<file path="src/rtl/sysid_pkg.sv">
// System-ID slave shared definitions.
// Register offsets, CTRL bit positions and bus widths.
package sysid_pkg;

  localparam int DATA_W = 32;
  localparam int ADDR_W = 3;

  localparam logic [ADDR_W-1:0] ADDR_ID      = 3'd0;
  localparam logic [ADDR_W-1:0] ADDR_TS      = 3'd1;
  localparam logic [ADDR_W-1:0] ADDR_UP_LO   = 3'd2;
  localparam logic [ADDR_W-1:0] ADDR_UP_HI   = 3'd3;
  localparam logic [ADDR_W-1:0] ADDR_SCRATCH = 3'd4;
  localparam logic [ADDR_W-1:0] ADDR_CONFIG  = 3'd5;
  localparam logic [ADDR_W-1:0] ADDR_CTRL    = 3'd6;

  localparam int CTRL_EN  = 0;
  localparam int CTRL_CLR = 1;

endpackage

</file>
<file path="src/rtl/sysid_regfile_if.sv">
// Avalon-MM slave bus bundle for the system-ID block.
// No waitrequest: the slave accepts every cycle.
interface sysid_regfile_if;
  import sysid_pkg::*;

  logic [ADDR_W-1:0] address;
  logic              read;
  logic              write;
  logic [DATA_W-1:0] writedata;
  logic [DATA_W-1:0] readdata;
  logic              readdatavalid;

  modport master (
    output address, read, write, writedata,
    input  readdata, readdatavalid
  );

  modport slave (
    input  address, read, write, writedata,
    output readdata, readdatavalid
  );
endinterface

</file>
<file path="src/rtl/sysid_uptime_counter.sv">
// Prescaled 64-bit uptime counter.
// Clear has priority over a tick; enable=0 freezes both counters.
module sysid_uptime_counter #(
  parameter int PRESCALE = 50
) (
  input  logic        clock,
  input  logic        reset_n,
  input  logic        enable,
  input  logic        clear,
  output logic [63:0] count
);

  localparam logic [15:0] PS_MAX = 16'(PRESCALE - 1);

  logic [15:0] prescaler;
  logic [63:0] uptime;
  logic        tick;

  assign tick  = (prescaler == PS_MAX);
  assign count = uptime;

  always_ff @(posedge clock or negedge reset_n) begin
    if (!reset_n) begin
      prescaler <= '0;
      uptime    <= '0;
    end else if (clear) begin
      prescaler <= '0;
      uptime    <= '0;
    end else if (enable) begin
      if (tick) begin
        prescaler <= '0;
        uptime    <= uptime + 64'd1;
      end else begin
        prescaler <= prescaler + 16'd1;
      end
    end
  end

endmodule

</file>
<file path="src/rtl/sysid_regfile.sv">
// System-ID / uptime register file on Avalon-MM.
// Read data is muxed at the strobe, then delayed READ_LATENCY cycles.
module sysid_regfile
  import sysid_pkg::*;
#(
  parameter logic [31:0] SYSTEM_ID    = 32'h0000_0000,
  parameter logic [31:0] TIMESTAMP    = 32'h0000_0000,
  parameter logic [7:0]  VERSION      = 8'd2,
  parameter int          READ_LATENCY = 1,
  parameter int          PRESCALE     = 50
) (
  input logic             clock,
  input logic             reset_n,
  sysid_regfile_if.slave  bus
);

  localparam logic [31:0] CFG_WORD =
    {VERSION, 8'(READ_LATENCY), 16'(PRESCALE)};

  logic              enable;
  logic              wr_ctrl;
  logic              clear;
  logic [63:0]       uptime;
  logic [DATA_W-1:0] scratch;
  logic [DATA_W-1:0] snapshot;
  logic [DATA_W-1:0] rdata;

  logic [READ_LATENCY-1:0] vld_q;
  logic [DATA_W-1:0]       dat_q [READ_LATENCY];

  assign wr_ctrl = bus.write && (bus.address == ADDR_CTRL);
  assign clear   = wr_ctrl && bus.writedata[CTRL_CLR];

  sysid_uptime_counter #(
    .PRESCALE (PRESCALE)
  ) u_cnt (
    .clock   (clock),
    .reset_n (reset_n),
    .enable  (enable),
    .clear   (clear),
    .count   (uptime)
  );

  always_comb begin
    rdata = '0;
    case (bus.address)
      ADDR_ID:      rdata = SYSTEM_ID;
      ADDR_TS:      rdata = TIMESTAMP;
      ADDR_UP_LO:   rdata = uptime[31:0];
      ADDR_UP_HI:   rdata = snapshot;
      ADDR_SCRATCH: rdata = scratch;
      ADDR_CONFIG:  rdata = CFG_WORD;
      ADDR_CTRL:    rdata = {31'b0, enable};
      default:      rdata = '0;
    endcase
  end

  always_ff @(posedge clock or negedge reset_n) begin
    if (!reset_n) begin
      scratch  <= '0;
      snapshot <= '0;
      enable   <= 1'b1;
    end else begin
      if (bus.write && bus.address == ADDR_SCRATCH)
        scratch <= bus.writedata;
      if (wr_ctrl)
        enable <= bus.writedata[CTRL_EN];
      // Latch the high word with the same value the low word is read from
      if (bus.read && bus.address == ADDR_UP_LO)
        snapshot <= uptime[63:32];
    end
  end

  always_ff @(posedge clock or negedge reset_n) begin
    if (!reset_n) begin
      vld_q <= '0;
      for (int i = 0; i < READ_LATENCY; i++)
        dat_q[i] <= '0;
    end else begin
      vld_q[0] <= bus.read;
      if (bus.read)
        dat_q[0] <= rdata;
      // Data only moves with a valid beat so the output holds between reads
      for (int i = 1; i < READ_LATENCY; i++) begin
        vld_q[i] <= vld_q[i-1];
        if (vld_q[i-1])
          dat_q[i] <= dat_q[i-1];
      end
    end
  end

  assign bus.readdata      = dat_q[READ_LATENCY-1];
  assign bus.readdatavalid = vld_q[READ_LATENCY-1];

endmodule
</file>
<file path="src/flat_wrapper.sv">
// flat-port wrapper written by rule: the top's interface ports become plain ports
module sysid_regfile_flat import sysid_pkg::*;
#(
  parameter logic [31:0] SYSTEM_ID    = 32'h0000_0000,
  parameter logic [31:0] TIMESTAMP    = 32'h0000_0000,
  parameter logic [7:0]  VERSION      = 8'd2,
  parameter int          READ_LATENCY = 1,
  parameter int          PRESCALE     = 50
)
  (clock, reset_n, bus_address, bus_read, bus_write, bus_writedata, bus_readdata, bus_readdatavalid);
  sysid_regfile_if bus_i ();
  input logic clock;
  input logic reset_n;
  input wire logic [$bits(bus_i.address)-1:0] bus_address;
  input wire logic [$bits(bus_i.read)-1:0] bus_read;
  input wire logic [$bits(bus_i.write)-1:0] bus_write;
  input wire logic [$bits(bus_i.writedata)-1:0] bus_writedata;
  output wire logic [$bits(bus_i.readdata)-1:0] bus_readdata;
  output wire logic [$bits(bus_i.readdatavalid)-1:0] bus_readdatavalid;
  assign bus_i.address = bus_address;
  assign bus_i.read = bus_read;
  assign bus_i.write = bus_write;
  assign bus_i.writedata = bus_writedata;
  assign bus_readdata = bus_i.readdata;
  assign bus_readdatavalid = bus_i.readdatavalid;
  sysid_regfile #(.SYSTEM_ID(SYSTEM_ID), .TIMESTAMP(TIMESTAMP), .VERSION(VERSION), .READ_LATENCY(READ_LATENCY), .PRESCALE(PRESCALE)) u_core (.clock(clock), .reset_n(reset_n), .bus(bus_i));
endmodule
</file>
<file path="config.mk">
export PLATFORM = ihp-sg13g2
export DESIGN_NAME = sysid_regfile_flat
export DESIGN_NICKNAME = d
export VERILOG_FILES = /design/src/rtl/sysid_pkg.sv /design/src/rtl/sysid_regfile_if.sv /design/src/rtl/sysid_uptime_counter.sv /design/src/rtl/sysid_regfile.sv /design/src/flat_wrapper.sv
export SDC_FILE = /design/constraint.sdc
export NUM_CORES = 1
export LEC_CHECK = 0
export ABC_AREA = 1
export BUFFER_PORTS_ARGS = -buffer_cell sg13g2_buf_2
export CAP_MARGIN = 20
export CORE_MARGIN = 24
export CORE_UTILIZATION = 40
export CTS_BUF_LIST = sg13g2_buf_8 sg13g2_buf_16
export CTS_CLUSTER_DIAMETER = 40
export CTS_CLUSTER_SIZE = 7
export DETAILED_ROUTE_END_ITERATION = 16
export PLACE_DENSITY = 0.66
export SYNTH_ARGS = -nofsm -noshare
export SYNTH_HDL_FRONTEND = slang
export SYNTH_SLANG_ARGS = --single-unit
</file>
<file path="constraint.sdc">
create_clock -name clock -period 1.9 [get_ports clock]
set_input_delay 0.095 -clock clock [delete_from_list [all_inputs] [get_ports clock]]
set_output_delay 0.095 -clock clock [all_outputs]
set_load 0.05 [all_outputs]
</file>
<file path="ihp-sg13g2_excerpts/config.mk">
# Excerpt of ihp-sg13g2/config.mk
# The design's config.mk overrides what is set with ?=.
export DONT_USE_CELLS += \
sg13g2_lgcp_1 \
sg13g2_sighold \
sg13g2_slgcp_1 \
sg13g2_dfrbp_2
export CORE_MARGIN ?= 17.5
export PLACE_DENSITY ?= 0.65
export MIN_ROUTING_LAYER    ?= Metal2
export MAX_ROUTING_LAYER    ?= Metal5
</file>
<file path="ihp-sg13g2_excerpts/tech.lef">
# Excerpt of ihp-sg13g2/lef/sg13g2_tech.lef
LAYER Metal2
  TYPE ROUTING ;
  DIRECTION VERTICAL ;
  PITCH 0.48 ;
  WIDTH 0.20 ;
END Metal2
LAYER Metal3
  TYPE ROUTING ;
  DIRECTION HORIZONTAL ;
  PITCH 0.42 ;
  WIDTH 0.20 ;
END Metal3
LAYER Metal4
  TYPE ROUTING ;
  DIRECTION VERTICAL ;
  PITCH 0.48 ;
  WIDTH 0.20 ;
END Metal4
LAYER Metal5
  TYPE ROUTING ;
  DIRECTION HORIZONTAL ;
  PITCH 0.42 ;
  WIDTH 0.20 ;
END Metal5
# Excerpt of ihp-sg13g2/lef/sg13g2_stdcell.lef
SITE CoreSite
  CLASS CORE ;
  SIZE 0.48 BY 3.78 ;
END CoreSite
</file>
<file path="ihp-sg13g2_excerpts/setRC.tcl">
# Excerpt of ihp-sg13g2/setRC.tcl
# kohm/um and pF/um, for estimates until the routed wires are extracted.
set_layer_rc -layer Metal2 -resistance 2.53519E-03 -capacitance 1.69121E-04
set_layer_rc -layer Metal3 -resistance 1.54329E-03 -capacitance 1.82832E-04
set_layer_rc -layer Metal4 -resistance 6.31424E-04 -capacitance 1.66454E-04
set_layer_rc -layer Metal5 -resistance 6.84051E-04 -capacitance 8.57431E-05
set_wire_rc -signal -resistance 2.07259E-03 -capacitance 1.73072E-04
set_wire_rc -clock -resistance 2.48603E-03 -capacitance 1.44812E-04
</file>
<file path="ihp-sg13g2_excerpts/cells.lib">
/* Excerpt of the cell library that the flow read, with its values unchanged. It holds, for a
   selection of cell families, the type with the most instances after synthesis (run 1). It also
   covers part of the worst setup path after layout (run 1). Some of that path's arcs have their
   delay table, with only the index points near the path's slews and loads. Everything else is left
   out. */
/* ihp-sg13g2/lib/sg13g2_stdcell_typ_1p20V_25C.lib */
library (sg13g2_stdcell_typ_1p20V_25C) {
  delay_model : table_lookup;
  capacitive_load_unit (1,pf);
  leakage_power_unit : "1pW";
  time_unit : "1ns";
  voltage_unit : "1V";
  input_threshold_pct_fall : 50;
  input_threshold_pct_rise : 50;
  nom_temperature : 25;
  nom_voltage : 1.2;
  output_threshold_pct_fall : 50;
  output_threshold_pct_rise : 50;
  slew_lower_threshold_pct_fall : 20;
  slew_lower_threshold_pct_rise : 20;
  slew_upper_threshold_pct_fall : 80;
  slew_upper_threshold_pct_rise : 80;
  operating_conditions (sg13g2_stdcell_typ_1p20V_25C) {
    process : 1;
    temperature : 25;
    voltage : 1.2;
  }
  lu_table_template (TIMING_DELAY_7x7ds1) {
    variable_1 : input_net_transition;
    variable_2 : total_output_net_capacitance;
  }
  cell (sg13g2_buf_1) {
    area : 7.2576;
    pin (X) {
      direction : "output";
      function : "A";
      timing () {
        related_pin : "A";
        timing_sense : positive_unate;
        timing_type : combinational;
        cell_rise (TIMING_DELAY_7x7ds1) {
          index_1 ("0.0966, 0.174, 0.3294");
          index_2 ("0.001, 0.0234");
          values ( \
            "0.0829743, 0.149228", \
            "0.103788, 0.170779", \
            "0.132908, 0.202704" \
          );
        }
      }
    }
    pin (A) {
      direction : "input";
      capacitance : 0.00226339;
    }
  }
  cell (sg13g2_dfrbpq_1) {
    area : 48.9888;
    cell_leakage_power : 510.516;
    pin (Q) {
      direction : "output";
      function : "IQ";
      timing () {
        related_pin : "CLK";
        timing_sense : non_unate;
        timing_type : rising_edge;
        cell_rise (TIMING_DELAY_7x7ds1) {
          index_1 ("0.0186, 0.0966");
          index_2 ("0.001, 0.0234, 0.039");
          values ( \
            "0.156312, 0.221556, 0.264872", \
            "0.193883, 0.259702, 0.303134" \
          );
        }
      }
    }
    pin (CLK) {
      direction : "input";
      capacitance : 0.00276968;
    }
    pin (D) {
      direction : "input";
      capacitance : 0.00141962;
    }
    pin (RESET_B) {
      direction : "input";
      capacitance : 0.00508666;
    }
    ff (IQ,IQN) {
      clear : "RESET_B'";
      clocked_on : "CLK";
      next_state : "D";
    }
  }
  cell (sg13g2_inv_1) {
    area : 5.4432;
    cell_leakage_power : 63.0032;
    pin (Y) {
      direction : "output";
      function : "!(A)";
    }
    pin (A) {
      direction : "input";
      capacitance : 0.00286745;
    }
  }
  cell (sg13g2_inv_2) {
    area : 7.2576;
    pin (Y) {
      direction : "output";
      function : "!(A)";
      timing () {
        related_pin : "A";
        timing_sense : negative_unate;
        timing_type : combinational;
        cell_fall (TIMING_DELAY_7x7ds1) {
          index_1 ("0.0186, 0.0966, 0.174");
          index_2 ("0.001, 0.0468");
          values ( \
            "0.0173028, 0.0716669", \
            "0.0342181, 0.117249", \
            "0.0429622, 0.15119" \
          );
        }
      }
    }
    pin (A) {
      direction : "input";
      capacitance : 0.00567488;
    }
  }
  cell (sg13g2_nand4_1) {
    area : 10.8864;
    pin (Y) {
      direction : "output";
      function : "!(A*B*C*D)";
      timing () {
        related_pin : "B";
        timing_sense : negative_unate;
        timing_type : combinational;
        cell_fall (TIMING_DELAY_7x7ds1) {
          index_1 ("0.0966, 0.174");
          index_2 ("0.001, 0.0234, 0.039");
          values ( \
            "0.0971045, 0.281225, 0.404159", \
            "0.115536, 0.311595, 0.435433" \
          );
        }
      }
    }
    pin (A) {
      direction : "input";
      capacitance : 0.00287103;
    }
    pin (B) {
      direction : "input";
      capacitance : 0.00301034;
    }
    pin (C) {
      direction : "input";
      capacitance : 0.00302907;
    }
    pin (D) {
      direction : "input";
      capacitance : 0.00299934;
    }
  }
  cell (sg13g2_nor2_1) {
    area : 7.2576;
    cell_leakage_power : 82.9235;
    pin (Y) {
      direction : "output";
      function : "!(A+B)";
    }
    pin (A) {
      direction : "input";
      capacitance : 0.00304068;
    }
    pin (B) {
      direction : "input";
      capacitance : 0.00291906;
    }
  }
  cell (sg13g2_nor3_2) {
    area : 16.3296;
    pin (Y) {
      direction : "output";
      function : "!(A+B+C)";
      timing () {
        related_pin : "A";
        timing_sense : negative_unate;
        timing_type : combinational;
        cell_rise (TIMING_DELAY_7x7ds1) {
          index_1 ("0.0966, 0.174");
          index_2 ("0.001, 0.0468, 0.078");
          values ( \
            "0.0948904, 0.301871, 0.439684", \
            "0.109775, 0.323608, 0.461461" \
          );
        }
      }
    }
    pin (A) {
      direction : "input";
      capacitance : 0.00575969;
    }
    pin (B) {
      direction : "input";
      capacitance : 0.0057518;
    }
    pin (C) {
      direction : "input";
      capacitance : 0.00557185;
    }
  }
}
</file>
# --- Use of the excerpt's cells after synthesis (run 1) ---
synth_cell_usage:
  columns: ["lib_cell", "count", "total_area_um2"]
  rows:
  - ["dfrbpq_1", 178, 8720.0]
  - ["inv_1", 118, 642.3]
  - ["nor2_1", 114, 827.4]
  - ["buf_1", 35, 254.0]
  - ["nand4_1", 11, 119.8]
  - ["nor3_2", 7, 114.3]
  - ["inv_2", 5, 36.3]
  - ["other types (19)", 440, 4407.1]
  - ["all cells", 908, 15121.1]

# --- Slew, load and delay along the final worst setup path (run 1) ---
# With extracted wires. A load is pins plus wire; the timer also models wire resistance, so a delay can differ from the table's value at that load.
layout_launch:
  path_kind: "register -> register"
  launch_clock_arrival_ns: 0.3738
layout_path_arcs:
  columns: ["lib_cell", "arc", "edge_in_out", "wire_delay_in_ns", "in_slew_ns", "fanout", "output_load_pF", "arc_delay_ns", "t_out_ns"]
  rows:
  - ["dfrbpq_1", "CLK->Q", "rise->rise", 0.0000, 0.0268, 3, 0.0179, 0.2093, 0.5832]
  - ["inv_2", "A->Y", "rise->fall", 0.0002, 0.0803, 3, 0.0157, 0.0553, 0.6386]
  - ["nor3_1", "A->Y", "fall->rise", 0.0001, 0.0396, 1, 0.0065, 0.1326, 0.7714]
  - ["nand2_2", "B->Y", "rise->fall", 0.0000, 0.1226, 1, 0.0151, 0.0984, 0.8698]
  - ["nor3_2", "B->Y", "fall->rise", 0.0003, 0.0646, 2, 0.0083, 0.1120, 0.9821]
  - ["buf_2", "A->X", "rise->rise", 0.0001, 0.0980, 4, 0.0170, 0.1187, 1.1009]
  - ["nand4_1", "A->Y", "rise->fall", 0.0002, 0.0470, 2, 0.0107, 0.1452, 1.2463]
  - ["nor3_2", "A->Y", "fall->rise", 0.0001, 0.1504, 2, 0.0117, 0.1546, 1.4010]
  - ["nand4_1", "B->Y", "rise->fall", 0.0002, 0.1178, 2, 0.0116, 0.1904, 1.5915]
  - ["nor3_2", "B->Y", "fall->rise", 0.0001, 0.1655, 2, 0.0125, 0.1574, 1.7490]
  - ["buf_1", "A->X", "rise->rise", 0.0002, 0.1228, 2, 0.0074, 0.1091, 1.8583]
  - ["nand4_1", "A->Y", "rise->fall", 0.0000, 0.0422, 1, 0.0048, 0.0957, 1.9541]
  - ["nand2_1", "A->Y", "fall->rise", 0.0000, 0.0988, 1, 0.0036, 0.0542, 2.0083]
  - ["nor2_1", "B->Y", "rise->fall", 0.0000, 0.0476, 1, 0.0018, 0.0320, 2.0404]
layout_capture:
  arrival_time_ns: 2.0404
  required_ns: 2.1620
  path_slack_ns: 0.1216

==> results.txt, run 1 <==
----------------------------------------------------
[Layout]
  Area growth, synth to finish ... 24.0%
  Inserted Diodes ... 0
  NumNets Final ... around 1200
  Final Non-Filler Cells ... 1169
  Fraction of layout cells with a size suffix above 1 ... 0.157

[Synthesis]
  Sequential cell area fraction in the yosys report ... 0.577
  Largest cells by area after synthesis ... dfrbpq_1, a21oi_1, nor2_1
  Post-Synthesis Net Count ... 947
  Largest area contributor in the synthesized netlist ... dfrbpq_1
  Portion of synthesized cell area occupied by the leading cell type ... 0.577
  Flip-flop and latch count after synthesis ... 178
  Gate count after technology mapping ... 908
  Synthesized cell area ... 0.0151 mm²
  Warnings from Yosys ... 1
  Synthesized area per cell ... approximately 17 µm²
  Count of distinct cell types in the synthesized netlist ... 26

[GRT]
  Total overflow reported by the global router ... 0
  Largest net degree at the start of global routing ... 17
  First-pass GRT wire length ... 49.9 mm
  Initial antenna violation count ... 0
  Number of global-route vias before repair ... 7347
  Total track usage ... 0.0734

[Critical path]
  Cell at the slowest stage of the critical path ... dfrbpq_1
  Kind of start point of the critical path ... flip-flop
  Cell class contributing the biggest share of worst-path delay ... simple AND/OR/NAND/NOR gates
  Type of destination of the critical path ... flip-flop
  Count of buffering cells on the critical path with inverters included ... 3
  Highest net fanout along the worst path ... 4
  Worst path arrival time ... 2.04 ns
  Data required time of the critical path ... 2.16 ns
  Minimum setup slack among reg-to-reg paths ... 0.12 ns
  Cells along the critical path ... inv_2 -> nor3_1 -> nand2_2 -> nor3_2 -> buf_2 -> nand4_1 -> nor3_2 -> nand4_1 -> nor3_2 -> buf_1 -> nand4_1 -> nand2_1 -> nor2_1
  Critical path start-end classification ... flip-flop to flip-flop
  Maximum single-stage delay on the critical path ... 0.21 ns

[Floorplanning]
  Tap cell instance count ... 0
  Core Footprint ... 0.0367 mm²
  Cell Rows ... 50
  Initial Utilization ... 0.412
  Count of pins on the block boundary ... 72
  Chip width ... 242 µm
  Die area ... roughly 0.059 mm²
  Die Y-Extent ... approximately 240 µm

[Flow run]
  Reported max-cap violation count ... 0

[STA]
  Final clock period utilization by the worst path ... 0.936
  Count of endpoints failing setup in the final report ... 0
  Final worst clock skew ... 0.00622 ns
  F_max ... 562 MHz
  Worst hold slack ... 0.0564 ns
  Minimum clock period ... 1.78 ns
  Slew HR ... 0.847
  Transition time of the tightest slew-check pin ... ~0.38 ns
  Pins over their fanout limit ... 1
  Total count of hold-check failures in the final report ... 0
  Final Max Tran Viols ... 0
  Setup repair after global routing missed its margin ... yes

[Detailed routing]
  Total iterations of the first detailed-routing run ... 4
  Total vias in the final route ... 7253
  Metal3 WL post-DR ... about 14 mm
  Iteration-0 DRC count of the detailed router ... 432
  DR WL/cell ... approximately 28 µm
  Antenna violation net count after detailed routing ... 0
  Metal2 wire length ... around 17 mm
  DRC violations left ... 0
  Vias per inst ... 6.20
  Final Routed Wirelength ... 32.4 mm
  Total Metal4 wirelength after detailed routing ... ~1.2 mm

[Status]
  Outcome ... finished, violations left
  Violations in the final reports ... max-fanout violations

[Placement]
  GP Congestion ... around 0.54
  Number of buffer cells added on primary ports ... between 70 and 80
  Number of placed instances, taps included ... 1056
  Detailed-placement wirelength estimate ... 24.5 mm

[CTS]
  CTS H-tree lvls ... 5
  TritonCTS clock tree ... done
  Maximum clock path buffer count ... 3
  Number of buffers created by CTS ... 49
  Number of clock sinks ... about 180
  Clock transition time at the flip-flop clock pins of the worst setup and hold paths ... roughly 0.030 ns
  Clock network latency to the later pin of the worst-skew pair ... 0.38 ns
  CTS root buf ... buf_8

[Power]
  Overall power ... 10.7 mW
  Static leakage ... between 1000 and 1500 nW
  Maximum ir drop on the vdd rail ... 16900 µV
  Total power divided by cell area ... 569 mW/mm²

[Hold path]
  Type of the tightest min-delay check ... input pin to flip-flop

----------------------------------------------------
-- cells in the final DEF, fill, tap and decap left out, types with 34 or more instances in the layout --
cell           netlist  final
dfrbpq_1           178    170
inv_1              118    130
buf_1               35    120
nor2_1             114    108
a21oi_1             96     96
nand2_1             80     77
buf_2                1     76
nor3_1              61     56
a22oi_1             51     51
o21ai_1             36     36
buf_8                0     36
dlygate4sd3_1        0     34
-- per-layer routing --
metal,share of wire,vias to the layer above,GRT usage
Metal2,0.52,3347,0.178
Metal1,-,3728,-
Metal5,0.00077,-,0
Metal3,0.45,176,0.119
Metal4,0.037,2,0.00357
-- repair_timing --
action                                 in CTS  in global routing
pin swaps                                   0                 17
resized for setup                           1                 28
hold buffers                               34                  0
setup endpoints to repair                   1                 25
endpoints found under the hold margin      41                  0
setup buffers                               0                 16
-- per-stage QoR --
| stage | TNS [ns] | setup WS [ns] | cell area [µm²] | util |
|---|---|---|---|---|
| 4_1_cts | 0 | 0.0347 | 18500 | 0.504 |
| 3_5_place_dp | 0 | 0.0128 | 16400 | 0.445 |
| 2_1_floorplan | 0 | 0.279 | 15100 | - |
| 5_1_grt | -0.155 | -0.0513 | 18800 | 0.511 |
| 6_report | 0 | 0.122 | 18800 | 0.511 |
| 3_3_place_gp | 0 | 0.0890 | 16400 | 0.445 |
-- final cells by class --
type	count	area (µm²)
Clock inverter	14	76.2
Timing Repair Buffer	237	2240
Fill cell	2015	18000
Sequential cell	178	8730
Clock buffer	49	1500
Inverter	124	700
Multi-Input combinational cell	567	5500
-- registers in the layout, indices dropped and copies added (netlist names) --
name	cells
u_core.bus.readdatavalid	1
u_core.u_cnt.count	64
u_core.enable	1
u_core.bus.readdata	32
u_core.snapshot	32
u_core.u_cnt.prescaler	16
u_core.scratch	32
-- report_power, final --
| group | total [mW] | switching (mW) | internal [mW] |
|---|---|---|---|
| Clock | 3.75 | 1.23 | 2.52 |
| Sequential | 5.99 | 0.228 | 5.76 |
| Combinational | 0.930 | 0.545 | 0.385 |
| Total | 10.7 | 2.00 | 8.67 |
-- worst reg2reg max path, stage by stage, from the launching register on --
cell      delay [ns]
dfrbpq_1        0.21
inv_2           0.06
nor3_1          0.13
nand2_2         0.10
nor3_2          0.11
buf_2           0.12
nand4_1         0.15
nor3_2          0.15
nand4_1         0.19
nor3_2          0.16
buf_1           0.11
nand4_1         0.10
nand2_1         0.05
nor2_1          0.03
-- logic make-up after synthesis --
group           Yosys count  share of synthesized area
mux                      33                     0.0396
compound gates          199                      0.131
simple gates            335                      0.186
buf+inv                 163                     0.0664
flops                   178                      0.577
-- Yosys cell counts (all sizes together) --
cell and count:
dfrbpq 178, inv 124, nor2 118, a21oi 96, nand2 83, nor3 68, a22oi 51, buf 39
o21ai 36, mux2 33, nor2b 17, a221oi 16, nand3 16, nand4 11, nor4 7, and2 6
and3 6, nand2b 3
-- final timing paths --
path,startpoint,to,depth (start not counted)
hold / removal,bus_write,u_core.scratch[0],4
min in group asynchronous,reset_n,u_core.scratch[3],2
setup reg to reg,u_core.u_cnt.count[8],u_core.u_cnt.count[57],13
setup / recovery,u_core.u_cnt.count[8],u_core.u_cnt.count[57],13
max in group asynchronous,reset_n,u_core.snapshot[23],5
hold reg to reg,u_core.bus.readdata[5],u_core.bus.readdata[5],2
No activity file was read; power rests on OpenSTA's default activity.
==> inputs of run 2 (changes only) <==
--- a/config.mk
+++ b/config.mk
@@ -8,7 +8,6 @@
 export ABC_AREA = 1
 export BUFFER_PORTS_ARGS = -buffer_cell sg13g2_buf_2
 export CAP_MARGIN = 20
-export CORE_MARGIN = 24
 export CORE_UTILIZATION = 40
 export CTS_BUF_LIST = sg13g2_buf_8 sg13g2_buf_16
 export CTS_CLUSTER_DIAMETER = 40
==> results.txt, run 2 (synthesized netlist as in run 1, its figures left out) <==
----------------------------------------------------
[Detailed routing]
  Total vias in the final route ... between 7000 and 8000
  DRC violations left ... 0
  DR WL/cell ... 26.9 µm
  Metal3 WL post-DR ... 13.9 mm
  Metal2 wire length ... 16.6 mm
  Final Routed Wirelength ... 31.8 mm
  Antenna violation net count after detailed routing ... 0
  Total iterations of the first detailed-routing run ... 5
  Vias per inst ... 6.24
  Total Metal4 wirelength after detailed routing ... 1.26 mm
  Iteration-0 DRC count of the detailed router ... 454

[Layout]
  Fraction of layout cells with a size suffix above 1 ... 0.162
  Inserted Diodes ... 0
  NumNets Final ... ~1200
  Final Non-Filler Cells ... 1185
  Number of flip-flops in the largest register ... 64
  Area growth, synth to finish ... 24.7%
  Fillers ... 2089
  Most common cell after layout, fill and taps aside ... dfrbpq_1
  Top library cells by usage in the layout, fill and taps aside ... dfrbpq_1, buf_1, inv_1
  Post-route cell area ... between 0.015 and 0.02 mm²

[STA]
  Minimum clock period ... 1.83 ns
  Slew HR ... 0.888
  Pins over their fanout limit ... 1
  F_max ... 546 MHz
  Transition time of the tightest slew-check pin ... 0.281 ns
  Final worst clock skew ... 0.0137 ns
  Final clock period utilization by the worst path ... 0.964
  Final Max Tran Viols ... 0
  Setup repair after global routing missed its margin ... yes
  TNS Setup ... 0 ns
  Total count of hold-check failures in the final report ... 0
  Count of endpoints failing setup in the final report ... 0
  Worst hold slack ... 0.0975 ns

[Floorplanning]
  Die area ... 0.0526 mm²
  Initial Utilization ... 0.405
  Chip width ... 229 µm
  Tap cell instance count ... 0
  Die Y-Extent ... 229 µm
  Cell Rows ... 51
  Core Footprint ... between 0.03 and 0.04 mm²
  Count of pins on the block boundary ... 72

[Placement]
  Number of placed instances, taps included ... 1069
  GP Congestion ... between 0.4 and 0.5
  Cell area reported after detailed placement ... 0.0164 mm²
  Number of buffer cells added on primary ports ... 71
  Detailed-placement wirelength estimate ... 23.8 mm

[Critical path]
  Maximum single-stage delay on the critical path ... about 0.20 ns
  Minimum setup slack among reg-to-reg paths ... 0.07 ns
  Worst path arrival time ... a little over 2 ns
  Cells along the critical path ... nand2_1 -> nand2b_2 -> nor3_2 -> nand3_1 -> buf_4 -> nor2_2 -> nand3_1 -> inv_1 -> nand3_1 -> nor2_2 -> nand3_1 -> nor2b_2 -> nor2_1 -> nor3_2
  Cell at the slowest stage of the critical path ... dfrbpq_2
  Type of destination of the critical path ... flip-flop
  Kind of start point of the critical path ... flip-flop
  Cell mode on critical path ... nand3_1
  Critical path start-end classification ... flip-flop to flip-flop
  Highest net fanout along the worst path ... 4
  Data required time of the critical path ... 2.14 ns

[GRT]
  Number of global-route vias before repair ... 7409
  Total track usage ... 0.0792
  Largest net degree at the start of global routing ... 17
  Initial antenna violation count ... 0
  First-pass GRT wire length ... 49.1 mm
  Total overflow reported by the global router ... 0

[CTS]
  TritonCTS clock tree ... done
  Clock network latency to the later pin of the worst-skew pair ... ~0.38 ns
  Maximum clock path buffer count ... 3
  CTS root buf ... buf_8
  CTS H-tree lvls ... 5
  Number of buffers created by CTS ... 49
  Clock transition time at the flip-flop clock pins of the worst setup and hold paths ... about 0.03 ns
  Number of clock sinks ... 178

[Power]
  Total power divided by cell area ... 565 mW/mm²
  Overall power ... about 11 mW
  Static leakage ... between 1000 and 1500 nW
  Maximum ir drop on the vdd rail ... 12700 µV

[Flow run]
  Reported max-cap violation count ... 0

[Status]
  Outcome ... finished, violations left
  Violations in the final reports ... max-fanout violations

[Hold path]
  Type of the tightest min-delay check ... input pin to flip-flop

----------------------------------------------------
[run 2: worst paths after layout]
kind,to,cells past startpoint,start
worst max-delay path,u_core.u_cnt.count[46],14,u_core.u_cnt.count[1]
worst min-delay path,u_core.bus.readdata[0],5,bus_address[1]
worst max register to register,u_core.u_cnt.count[46],14,u_core.u_cnt.count[1]
worst min register to register,u_core.bus.readdata[5],2,u_core.bus.readdata[5]
max in group asynchronous,u_core.enable,4,reset_n
min in group asynchronous,u_core.scratch[12],2,reset_n
[run 2: power breakdown]
part           switching (mW)  internal (mW)  total (mW)
sequential              0.231           5.76        5.99
combinational           0.540          0.385       0.925
clock                    1.23           2.52        3.75
total                    2.00           8.66        10.7
[run 2: cell type report]
type,instances,area (µm²),area share
Sequential cell,178,8730,0.463
Inverter,124,699,0.0370
Clock inverter,14,76.2,0.00404
Multi-Input combinational cell,567,5530,0.293
Timing Repair Buffer,253,2320,0.123
Clock buffer,49,1500,0.0798
[run 2: timing repair]
item / CTS / global route
setup endpoints to repair: 1 / 27
setup buffers: 1 / 19
hold endpoints to repair: 36 / 0
pin swaps: 1 / 17
cloned: 0 / 0
hold buffers: 33 / 0
resized for setup: 0 / 38
[run 2: routing by layer]
metal | track usage | vias to the layer above | part of all wire
Metal1 | - | 3771 | -
Metal2 | 0.199 | 3432 | 0.52
Metal3 | 0.125 | 192 | 0.44
Metal4 | 0.00124 | 3 | 0.040
Metal5 | 0 | - | 0.00057
[run 2: critical path: cells and delay by family, from the launching register on]
kind	cells	cell delay (ns)
buf+inv	2	0.18
flops	1	0.20
simple gates	12	1.31
[run 2: metrics by stage]
stage | setup slack (ns) | utilization
after floorplan | 0.279 | -
after global placement | 0.111 | 0.440
after detailed placement | 0.0105 | 0.440
after CTS | 0.0408 | 0.496
after global routing | -0.0648 | 0.504
final | 0.0692 | 0.504
==> inputs of run 3 (changes only) <==
--- a/config.mk
+++ b/config.mk
@@ -8,6 +8,7 @@
 export ABC_AREA = 1
 export BUFFER_PORTS_ARGS = -buffer_cell sg13g2_buf_2
 export CAP_MARGIN = 20
+export CORE_ASPECT_RATIO = 1.4
 export CORE_UTILIZATION = 40
 export CTS_BUF_LIST = sg13g2_buf_8 sg13g2_buf_16
 export CTS_CLUSTER_DIAMETER = 40
@@ -16,4 +17,5 @@
 export PLACE_DENSITY = 0.66
 export SYNTH_ARGS = -nofsm -noshare
 export SYNTH_HDL_FRONTEND = slang
+export SYNTH_HIERARCHICAL = 1
 export SYNTH_SLANG_ARGS = --single-unit
==> results.txt, run 3 <==
----------------------------------------------------
[STA]
  Count of endpoints failing setup in the final report ... 4
  Final critical-path setup slack ... -0.0189 ns
  Setup repair after global routing missed its margin ... yes
  Final worst clock skew ... 0.00811 ns
  Pins over their fanout limit ... 1
  Total count of hold-check failures in the final report ... 0
  Final Max Tran Viols ... 0
  Final clock period utilization by the worst path ... 1.01
  Minimum clock period ... 1.92 ns
  Transition time of the tightest slew-check pin ... around 0.44 ns
  Worst hold slack ... 0.0320 ns
  Slew HR ... 0.824
  F_max ... 521 MHz

[Synthesis]
  Count of distinct cell types in the synthesized netlist ... 29
  Largest area contributor in the synthesized netlist ... dfrbpq_1
  Flip-flop and latch count after synthesis ... 178
  Synthesized area per cell ... about 16 µm²
  Portion of synthesized cell area occupied by the leading cell type ... 0.572
  Largest cells by area after synthesis ... dfrbpq_1, nor2_1, a21oi_1
  Synthesized cell area ... 0.0153 mm²
  Warnings from Yosys ... 5
  Gate count after technology mapping ... slightly below 1000
  Sequential cell area fraction in the yosys report ... 0.572
  Primary flip-flop cell chosen by synthesis mapping ... dfrbpq_1
  Most instantiated cells after synthesis ... nor2_1, dfrbpq_1, a21oi_1, inv_1, nand2_1
  Post-Synthesis Net Count ... 1005
  Most instantiated library cell after synthesis ... nor2_1

[Placement]
  Number of buffer cells added on primary ports ... just over 70
  Detailed-placement wirelength estimate ... between 20 and 25 mm
  GP Congestion ... 0.440
  Cell area reported after detailed placement ... 0.0171 mm²
  Number of placed instances, taps included ... 1206

[Layout]
  Final Non-Filler Cells ... 1341
  Number of flip-flops in the largest register ... 64
  Final cell utilization of the core ... 0.531
  Inserted Diodes ... 0
  Most common cell after layout, fill and taps aside ... buf_1
  NumNets Final ... 1367
  Fillers ... approximately 2000
  Post-route cell area ... 0.0198 mm²
  Top library cells by usage in the layout, fill and taps aside ... buf_1, dfrbpq_1, nor2_1
  Fraction of layout cells with a size suffix above 1 ... 0.163
  Area occupied by registers ... 0.00873 mm²
  Area growth, synth to finish ... 29.8%
  Area used by multi-input combinational logic ... 0.00573 mm²

[Power]
  Maximum ir drop on the vdd rail ... 26000 µV
  Overall power ... 10.7 mW
  Static leakage ... 1230 nW
  Total power divided by cell area ... 540 mW/mm²

[Status]
  Violations in the final reports ... max-fanout violations, negative setup slack
  Outcome ... finished, violations left

[Floorplanning]
  Cell Rows ... 60
  Chip width ... roughly 200 µm
  Initial Utilization ... 0.409
  Count of pins on the block boundary ... 72
  Die area ... between 0.05 and 0.06 mm²
  Die Y-Extent ... 266 µm
  Core Footprint ... 0.0373 mm²
  Tap cell instance count ... 0

[Detailed routing]
  Antenna violation net count after detailed routing ... 0
  Vias per inst ... 5.65
  Total iterations of the first detailed-routing run ... 4
  Total vias in the final route ... between 7000 and 8000
  DRC violations left ... 0
  DR WL/cell ... 23.5 µm
  Iteration-0 DRC count of the detailed router ... 416
  Final Routed Wirelength ... around 31 mm

[GRT]
  First-pass GRT wire length ... 48.4 mm
  Initial antenna violation count ... 0
  Number of global-route vias before repair ... 7484
  Total overflow reported by the global router ... 0
  Total track usage ... 0.0781
  Largest net degree at the start of global routing ... 17

[Critical path]
  Data required time of the critical path ... 2.11 ns
  Highest net fanout along the worst path ... 2
  Type of destination of the critical path ... flip-flop
  Worst path arrival time ... 2.13 ns
  Kind of start point of the critical path ... flip-flop
  Critical path start-end classification ... flip-flop to flip-flop

[CTS]
  CTS root buf ... buf_8
  CTS H-tree lvls ... 5
  Clock network latency to the later pin of the worst-skew pair ... roughly 0.37 ns
  Number of buffers created by CTS ... 49
  Number of clock sinks ... 178
  Maximum clock path buffer count ... 3
  Clock transition time at the flip-flop clock pins of the worst setup and hold paths ... 0.03 ns
  TritonCTS clock tree ... done

[Hold path]
  Type of the tightest min-delay check ... input pin to flip-flop

[Flow run]
  Reported max-cap violation count ... 0

----------------------------------------------------
[run 3: per-stage QoR]
step,setup slack (ns),setup TNS (ns)
floorplan,-0.0379,-0.0721
global placement,-0.00434,-0.00758
detailed placement,-0.107,-0.735
CTS,-0.0288,-0.0544
global route,-0.141,-1.44
finish,-0.0189,-0.0360
[run 3: worst paths after layout]
check                      slack (ns)                       to                        from  cells past startpoint
max in group asynchronous        0.88  u_core/bus.readdata[13]                     reset_n                      5
setup / recovery                -0.02   u_core/u_cnt/count[15]  u_core/u_cnt/prescaler[14]                     21
min in group asynchronous        0.34       u_core/snapshot[3]                     reset_n                      2
setup reg to reg                -0.02   u_core/u_cnt/count[15]  u_core/u_cnt/prescaler[14]                     21
hold reg to reg                  0.29       u_core/snapshot[6]          u_core/snapshot[6]                      2
hold / removal                   0.03            u_core/enable                   bus_write                      4
[run 3: layer usage]
| metal | track usage | wire (µm) |
|---|---|---|
| Metal2 | 0.211 | 18000 |
| Metal3 | 0.111 | 12400 |
| Metal4 | 0.000495 | 1100 |
| Metal5 | 0 | 0 |
[run 3: worst max-delay path, cell delays in order (launching register included)]
cell and delay [ns]:
dfrbpq_2 0.19, nor2_2 0.05, nand2_1 0.06, nor2_1 0.07, nand3_1 0.09, buf_4 0.10
nand2_2 0.03, nand4_1 0.15, buf_2 0.12, buf_1 0.06, buf_1 0.06, buf_1 0.06
buf_1 0.06, buf_1 0.06, buf_1 0.07, buf_1 0.07, buf_1 0.06, buf_1 0.06
buf_2 0.07, inv_2 0.03, nand2_2 0.05, a221oi_1 0.17
[run 3: logic make-up (layout without fill, tap and decap cells)]
logic type | Yosys count | after routing | share of synthesized area
DFF | 178 | 178 | 0.572
xor gates and xnor gates | 2 | 2 | 0.00190
muxes | 21 | 21 | 0.0250
buffers and inverters | 165 | 540 | 0.0672
and+or+nand+nor | 410 | 410 | 0.218
AOI/OAI and AO/OA | 190 | 190 | 0.116
[run 3: repair_timing]
action	in CTS	in global routing
setup buffers	26	16
gates resized for setup	10	59
pin swaps	12	29
setup endpoints to repair	14	39
hold buffers	34	0
endpoints found under the hold margin	36	0
gates cloned	0	0
[run 3: cell type report]
| cell class | count | area share |
|---|---|---|
| flip-flops and latches | 178 | 0.441 |
| multi-input cells | 623 | 0.289 |
| repair buffers | 350 | 0.154 |
| clock buffers | 49 | 0.0759 |
| inverters | 126 | 0.0360 |
| clock inverters | 15 | 0.00412 |
[run 3: power by group]
group          internal [mW]  total [mW]  switching [mW]
clock                   2.52        3.74            1.21
sequential              5.74        5.91           0.165
combinational          0.442        1.05           0.613
